--- src/rtl/sensor_qualifier.sv ---
// sensor_qualifier: debounces item presence, samples three pass/fail sensors and latches qualified flags.
// Define QUAL_MAJORITY_EN for majority-vote flags; the default build requires unanimous samples.
module sensor_qualifier #(
   parameter int DEBOUNCE_CYCLES = 4,
   parameter int SAMPLE_LEN      = 5
) (
   input  logic clk,
   input  logic rst,
   input  logic item_present_i,
   input  logic weight_raw_i,
   input  logic size_raw_i,
   input  logic color_raw_i,
   output logic weight_ok_o,
   output logic size_ok_o,
   output logic color_ok_o,
   output logic valid_o,
   output logic abort_o,
   output logic busy_o
);
`ifdef QUAL_MAJORITY_EN
   localparam logic [3:0] THRESH = 4'(SAMPLE_LEN / 2 + 1);
`else
   localparam logic [3:0] THRESH = 4'(SAMPLE_LEN);
`endif
   localparam logic [3:0] DEB = 4'(DEBOUNCE_CYCLES);
   localparam logic [3:0] LAST = 4'(SAMPLE_LEN - 1);

   typedef enum logic [2:0] {IDLE, SETTLE, SAMPLE, HOLD, LEAVE} state_t;

   state_t state;
   logic [3:0] s1, s2;
   logic [3:0] dcnt, scnt;
   logic [2:0][3:0] ones, ones_nx;
   logic [2:0] flags, ok;
   logic present;

   assign present = s2[3];
   assign {weight_ok_o, size_ok_o, color_ok_o} = flags;

   always_ff @(posedge clk) begin
      if (rst) begin
         s1 <= '0;
         s2 <= '0;
      end else begin
         s1 <= {item_present_i, weight_raw_i, size_raw_i, color_raw_i};
         s2 <= s1;
      end
   end

   // ones_nx includes the current cycle so the final sample counts toward the flags
   always_comb begin
      for (int i = 0; i < 3; i++) begin
         ones_nx[i] = ones[i] + {3'b000, s2[i] && ones[i] != 4'hf};
         ok[i]      = ones_nx[i] >= THRESH;
      end
   end

   always_ff @(posedge clk) begin
      if (rst) begin
         state   <= IDLE;
         dcnt    <= '0;
         scnt    <= '0;
         ones    <= '0;
         flags   <= '0;
         valid_o <= 1'b0;
         abort_o <= 1'b0;
         busy_o  <= 1'b0;
      end else begin
         valid_o <= 1'b0;
         abort_o <= 1'b0;
         case (state)
            IDLE: if (present) begin
               state  <= SETTLE;
               dcnt   <= 4'd1;
               busy_o <= 1'b1;
            end
            SETTLE: if (!present) begin
               state  <= IDLE;
               dcnt   <= '0;
               busy_o <= 1'b0;
            end else if (dcnt == DEB) begin
               state <= SAMPLE;
               scnt  <= '0;
               ones  <= '0;
            end else dcnt <= dcnt + 4'd1;
            SAMPLE: if (!present) begin
               state   <= IDLE;
               dcnt    <= '0;
               abort_o <= 1'b1;
               busy_o  <= 1'b0;
            end else if (scnt == LAST) begin
               state   <= HOLD;
               flags   <= ok;
               valid_o <= 1'b1;
               ones    <= ones_nx;
            end else begin
               scnt <= scnt + 4'd1;
               ones <= ones_nx;
            end
            HOLD: if (!present) begin
               state <= LEAVE;
               dcnt  <= 4'd1;
            end
            LEAVE: if (present) state <= HOLD;
            else if (dcnt == DEB) begin
               state  <= IDLE;
               dcnt   <= '0;
               flags  <= '0;
               busy_o <= 1'b0;
            end else dcnt <= dcnt + 4'd1;
            default: begin
               state  <= IDLE;
               busy_o <= 1'b0;
            end
         endcase
      end
   end
endmodule

--- config.mk ---
export PLATFORM = asap7
export DESIGN_NAME = sensor_qualifier
export DESIGN_NICKNAME = d
export VERILOG_FILES = /design/src/rtl/sensor_qualifier.sv
export SDC_FILE = /design/constraint.sdc
export NUM_CORES = 1
export LEC_CHECK = 0
export BUFFER_PORTS_ARGS = -buffer_cell BUFx2_ASAP7_75t_R
export CAP_MARGIN = 15
export CORE_UTILIZATION = 62
export CORNER = TC
export DETAILED_ROUTE_END_ITERATION = 10
export GPL_TIMING_DRIVEN = 1
export PLACE_DENSITY = 0.83
export SYNTH_ARGS = -nofsm -noshare
export SYNTH_HDL_FRONTEND = slang
export SYNTH_SLANG_ARGS = --single-unit
--- constraint.sdc ---
# times in ps, capacitances in fF
create_clock -name clk -period 600 [get_ports clk]
set_clock_uncertainty 20 [all_clocks]
set_input_delay 90 -clock clk [delete_from_list [all_inputs] [get_ports clk]]
set_output_delay 90 -clock clk [all_outputs]
set_load 5 [all_outputs]
==> results of run 1 <==
critical path: cells and delay by family (launching register included):
kind            cells  cell delay [ps]
flops               1              101
simple gates        2              134
compound gates      1               13
buf+inv             1               49
state kept, by name (all words and copies together), names as in the netlist:
| signal | count |
|---|---|
| abort_o | 1 |
| scnt | 4 |
| valid_o | 1 |
| s1 | 4 |
| ones | 12 |
| dcnt | 4 |
| busy_o | 1 |
| flags | 3 |
| s2 | 4 |
| state | 3 |
per-layer routing:
layer  track usage (%)  routed length, um  vias to the layer above
M7                   0                  0                        -
M6                   0                  0                        0
M5                2.47                  7                        0
M4                2.52                 36                       12
M3                18.0                263                       95
M2                18.0                183                     1143
M1                   -                  -                      823
cell type report:
class | count | area (um^2)
clock buffer | 7 | 0.554
multi-input combinational | 154 | 15.7
tap | 48 | 1.40
fill | 241 | 13.1
inverter | 25 | 1.11
timing repair buffer | 11 | 0.802
sequential | 37 | 10.8
final timing paths:
path | startpoint | endpoint | slack (ps)
hold reg to reg | s1[0] | s2[0] | 25
hold / removal | s1[0] | s2[0] | 25
setup reg to reg | state[2] | ones[11] | 266
setup / recovery | state[2] | ones[11] | 266
logic make-up after synthesis:
group	after synthesis
compound gates	71
buf+inv	35
flops	37
simple gates	83
power breakdown:
part	switching, mW	internal, mW
clock network	0.0229	0.0132
registers	0.00149	0.0733
logic	0.00357	0.00244
total	0.0279	0.0889
placed cells by master, fill, tap and decap left out:
| cell type | n |
|---|---|
| AND2x2 | 9 |
| AND3x1 | 12 |
| AND4x1 | 6 |
| AND5x1 | 3 |
| AO21x1 | 24 |
| AO221x1 | 2 |
| AO32x1 | 6 |
| AOI211x1 | 6 |
| AOI21x1 | 11 |
| AOI221x1 | 2 |
| BUFx2 | 17 |
| BUFx4f | 1 |
| DFFHQNx1 | 37 |
| INVx1 | 24 |
| INVx2 | 1 |
| NAND2x1 | 11 |
| NAND2x2 | 1 |
| NOR2x1 | 16 |
| OA211x2 | 4 |
| OA21x2 | 12 |
| OA222x2 | 1 |
| OAI21x1 | 3 |
| OR2x2 | 5 |
| OR3x1 | 13 |
| OR4x1 | 5 |
| OR5x1 | 2 |
==> results.py, run 1 <==
metrics = {
    "status": {
        "outcome": "finished clean",
    },
    "sta": {
        "tns_ps": 0,
        "timing.final.crit_share_pct": 55.7,
        "finalSetupViolCount": 0,
        "worst_pin_slew_ps": 125,
        "slew_headroom_pct": 61.0,
        "rsz0062_at_grt": "no",
        "post-route-min-period_ps": 334,
        "slew_viol_final": 0,
        "fmax_mhz": 2990,
        "timing.hold.ws_ps": 25.4,
        "finalHoldViolCount": 0,
        "setup_slack_ps": 266,
    },
    "detailed_routing": {
        "postRouteAntennaNets": 0,
        "drt_iter0_drc": 68,
        "vias_per_cell": 7.35,
        "wl_per_cell_um": 1.74,
        "drt-total-wl_um": 492,
        "drc_errors": 0,
        "drt_pass1_iterations": 3,
        "via_count": 2073,
    },
    "cells_and_area": {
        "area_growth_pct": 6.88,
        "stdcell_area_um2": 30.3,
        "final_cells": 282,
        "drive_gt1_share_pct": 21.8,
        "nNetsFinal": 240,
        "n_antenna_cell": 0,
        "post-route-util_pct": 69.9,
    },
    "critical_path": {
        "critPathKind": "flop to flop",
        "critPathMaxStageDelay_ps": 101,
        "crit_chain": "INVx1 -> OR4x1 -> OR5x1 -> AOI21x1",
        "cp_max_fo": 15,
        "required_ps": 617,
        "crit_path_start_kind": "flop",
        "crit_slowest_cell": "DFFHQNx1",
        "worstSetupEndpointType": "flop",
        "crit_arrival_ps": 351,
        "worst_r2r_path_depth": 4,
    },
    "clock_network": {
        "cts_setup_buffers": 0,
        "h-tree-depth": 2,
        "cts-root-buf": "BUFx2",
        "clock_path_buffers": 2,
        "tritoncts": "built",
        "path_clk_slew_ps": 33,
        "cts_hold_buf": 0,
        "numClockSinks": 37,
        "postCtsResizedCells": 0,
        "cts_buffers": 5,
        "clkLatencyLatePin_ps": 52,
    },
    "synthesis": {
        "ys_top_cells_by_count": "DFFHQNx1, AO21x1, INVx1",
        "synthSimpleGateAreaFrac_pct": 26.9,
        "async_reset_ff_share_pct": 0,
        "yosysSeqAreaShare_pct": 38.0,
        "syn_area_um2": 28.4,
        "ys_types": 26,
        "syn_avg_cell_area_um2": 0.126,
        "synth_warnings": 1,
        "ys_top_cells_by_area": "DFFHQNx1, AO21x1, NOR2x1",
        "syn-num-nets": 232,
        "synth_comb_area_leader": "compound AO/OA/AOI/OAI gates",
        "synth_xor_area_share_pct": 0,
        "netlist.area_leader.share_pct": 38.0,
        "ys_ff_latch": 37,
        "synth_largest_area_cell": "DFFHQNx1",
        "synthAdderAreaFrac_pct": 0,
        "synth-main-ff-cell": "DFFHQNx1",
        "syn_inst": 226,
        "yosysMostFrequentCell": "DFFHQNx1",
        "synth_compound_area_share_pct": 28.4,
    },
    "global_routing": {
        "grt_max_degree": 24,
        "grt_pass1_wl_um": 840,
        "overflow": 0,
        "first_global_vias": 1936,
        "grt_usage_pct": 8.47,
    },
    "placement": {
        "place_hpwl_um": 359,
        "gp_congestion": 0.513,
        "pre_cts_slack_ps": 259,
        "io_buffers": 11,
        "dpl_cell_area_um2": 29.8,
        "dp.cells": 275,
    },
    "floorplanning": {
        "chipWidth_um": 8.76,
        "io_pins": 12,
        "start_util_pct": 65.4,
        "dieArea_um2": 76.8,
        "row_count": 24,
        "core_region_area_um2": 43.4,
        "dieHeight_um": 8.76,
    },
    "pwr": {
        "p_total_mw": 0.117,
        "peakVddDrop_v": 0.00104,
        "powerDensity_nw_per_um2": 3850,
        "power.leakage_nw": 26.5,
    },
    "job": {
        "cap_violations": 0,
    },
    "min_path": {
        "worstHoldPathCells": 1,
        "min_path_type": "flop to flop",
    },
}
No activity file was read; power rests on OpenSTA's default activity.
==> run 2, diff against run 1 <==
Settings changed: ABC_AREA from default to 1, CORE_UTILIZATION 62 to 55, PLACE_DENSITY 0.83 to 0.77.
Clock period 600 ps to 270 ps, I/O delays scaled along.
==> run 2 against run 1 <==
  * Area after synthesis is 17% higher
  * Utilization rose by 0.61 points
  * Maximum frequency grew 24%
  * Global-route usage fell by 1.3 points
  * Via count increased by 10%
  * Setup slack got worse by 270 ps
  * Cell area increased by 36%
  * Sequential power is 130% higher
  * First-iteration DRC count down 44%
  * Highest routed layer unchanged
  * Cell count up 37%
  * Clock-buffer cell count did not move
  * Wire length increased by 7.9%
==> results.py, run 2 <==
metrics = {
    "sta": {
        "timing.final.crit_share_pct": 99.8,
        "finalHoldViolCount": 0,
        "slew_viol_final": 0,
        "worst_pin_slew_ps": 93.7,
        "finalSetupViolCount": 0,
        "rsz0062_at_grt": "yes",
        "fmax_mhz": 3710,
        "slew_headroom_pct": 70.7,
        "post-route-min-period_ps": 270,
    },
    "cells_and_area": {
        "post-route-util_pct": 70.5,
        "largest-register": "ones",
        "n_antenna_cell": 0,
        "layout_commonest_cell": "DFFHQNx1",
        "area_growth_pct": 23.8,
        "largest_reg_flops": 12,
        "drive_gt1_share_pct": 41.0,
        "nFillCells": 322,
        "nNetsFinal": 334,
        "final_cell_mix": "DFFHQNx1, BUFx3, INVx1",
    },
    "pwr": {
        "peakVddDrop_v": 0.00275,
        "combPwrFrac_pct": 21.7,
        "powerDensity_nw_per_um2": 9050,
        "switching_power_mw": 0.106,
        "power.leakage_nw": 43.3,
        "seqPwrFrac_pct": 45.7,
        "internal_power_mw": 0.267,
        "p_total_mw": 0.373,
        "p_sw_share_pct": 28.4,
        "p_clk_share_pct": 32.5,
    },
    "detailed_routing": {
        "dr.max_layer_used": "M5",
        "wl_m2_um": 228,
        "via_count": 2289,
        "drc_errors": 0,
        "drt_pass1_iterations": 2,
        "vias_per_cell": 5.95,
        "dr_wl_m3_um": 259,
        "postRouteAntennaNets": 0,
        "drt_iter0_drc": 38,
        "drt-total-wl_um": 531,
        "wl_m4_um": 34,
        "wl_per_cell_um": 1.38,
    },
    "floorplanning": {
        "chipWidth_um": 9.77,
        "core_region_area_um2": 58.4,
        "dieHeight_um": 9.77,
        "io_pins": 12,
        "row_count": 28,
        "start_util_pct": 56.9,
        "dieArea_um2": 95.5,
    },
    "clock_network": {
        "path_clk_slew_ps": 36,
        "clock_path_buffers": 2,
        "h-tree-depth": 2,
        "numClockSinks": 37,
        "cts-root-buf": "BUFx2",
        "tritoncts": "built",
        "clkLatencyLatePin_ps": 55,
        "cts_buffers": 5,
    },
    "placement": {
        "place_hpwl_um": 399,
        "gp_congestion": 0.586,
        "io_buffers": 11,
    },
    "critical_path": {
        "crit_path_start_kind": "flop",
        "required_ps": 292,
        "worstSetupEndpointType": "flop",
        "crit_arrival_ps": 292,
        "cp_max_fo": 5,
        "critPathKind": "flop to flop",
    },
    "synthesis": {
        "synth_warnings": 1,
        "syn_inst": 267,
        "synth-main-ff-cell": "DFFHQNx1",
        "netlist.area_leader.share_pct": 32.5,
        "ys_types": 26,
        "ys_ff_latch": 37,
        "syn_area_um2": 33.2,
        "yosysSeqAreaShare_pct": 32.5,
        "ys_top_cells_by_area": "DFFHQNx1, OAI21x1, AOI21x1",
        "async_reset_ff_share_pct": 0,
        "synth_largest_area_cell": "DFFHQNx1",
        "syn-num-nets": 273,
        "syn_avg_cell_area_um2": 0.125,
        "ys_top_cells_by_count": "DFFHQNx1, INVx1, OAI21x1",
    },
    "global_routing": {
        "grt_pass1_wl_um": 896,
        "grt_usage_pct": 7.14,
        "overflow": 0,
        "grt_max_degree": 20,
        "first_global_vias": 2138,
    },
    "status": {
        "outcome": "finished clean",
    },
    "job": {
        "cap_violations": 0,
    },
    "min_path": {
        "min_path_type": "primary input to flop",
    },
}
run 2: changes by cell type after synthesis, moves of 7 or more:
cell and delta:
AND2x2 +9, AO21x1 -21, AOI21x1 +19, INVx1 +13, NAND2x1 +12, NAND3x1 +7
NOR2x1 +10, NOR2x2 +9, OAI21x1 +28, OR3x1 -7
run 2: worst paths after layout:
check,start,endpoint,slack (ps),depth (start not counted)
worst max-delay path,state[2],state[0],0.5,8
worst min-delay path,rst,dcnt[0],13,4
worst max register to register,state[2],state[0],0.5,8
worst min register to register,s1[3],s2[3],27,1
run 2: metal layers:
metal / up-vias / track usage, %
M6: 0 / 0
M4: 8 / 2.09
M7: - / 0
M5: 0 / 1.57
M1: 974 / -
M3: 70 / 14.3
M2: 1237 / 16.6
run 2: metrics by stage:
stage,instance area (um^2),TNS (ps),worst slack [ps],std cells,hold slack (ps)
after floorplan,33.4,-271,-27.3,267,27.5
after global placement,38.1,-0.194,-0.194,362,28.9
after detailed placement,38.1,-3.87,-3.87,362,29.2
after CTS,39.9,0,1.56,380,11.3
after global routing,41.2,-10.9,-4.50,385,8.80
final,41.2,0,0.454,385,12.6
run 2: logic make-up (layout without fill, tap and decap cells):
group                     Yosys count  after routing  share of synthesized area, %
xor gates and xnor gates            2              2                         0.965
and+or+nand+nor                   101            101                          30.5
DFF                                37             37                          32.5
AOI/OAI and AO/OA                  78             78                          26.6
buffers and inverters              49            111                          9.47
run 2: layout make-up:
cell class	instances	area (um^2)	area share [%]
Tap cell	56	1.63	3.97
Inverter	42	2.11	5.14
Clock inverter	1	0.0729	0.177
Sequential cell	37	10.8	26.2
Clock buffer	7	0.919	2.23
Timing Repair Buffer	61	5.47	13.3
Multi-Input combinational cell	181	20.1	49.0
run 2: what timing repair did:
item	CTS	global route
hold buffers	8	0
endpoints found under the hold margin	4	0
setup buffers	2	5
setup endpoints to repair	10	22
gates resized for setup	1	13
pin swaps	0	16
run 2: critical path, cell delays in order (launching register included):
cell and delay [ps]:
DFFHQNx1 76, AND3x4 43, NAND2x2 18, BUFx6f 21, INVx3 7, OAI21x1 23, BUFx6f 27, NAND3x2 9
AOI21x1 12
run 2: power by group through the flow:
| stage | Combinational (mW) | Clock (mW) | Sequential (mW) |
|---|---|---|---|
| floorplan | 0.0510 | 0 | 0.179 |
| global placement | 0.0706 | 0 | 0.178 |
| detailed placement | 0.0711 | 0 | 0.178 |
| CTS | 0.0753 | 0.122 | 0.170 |
| global route | 0.0847 | 0.127 | 0.171 |
| finish | 0.0810 | 0.121 | 0.170 |
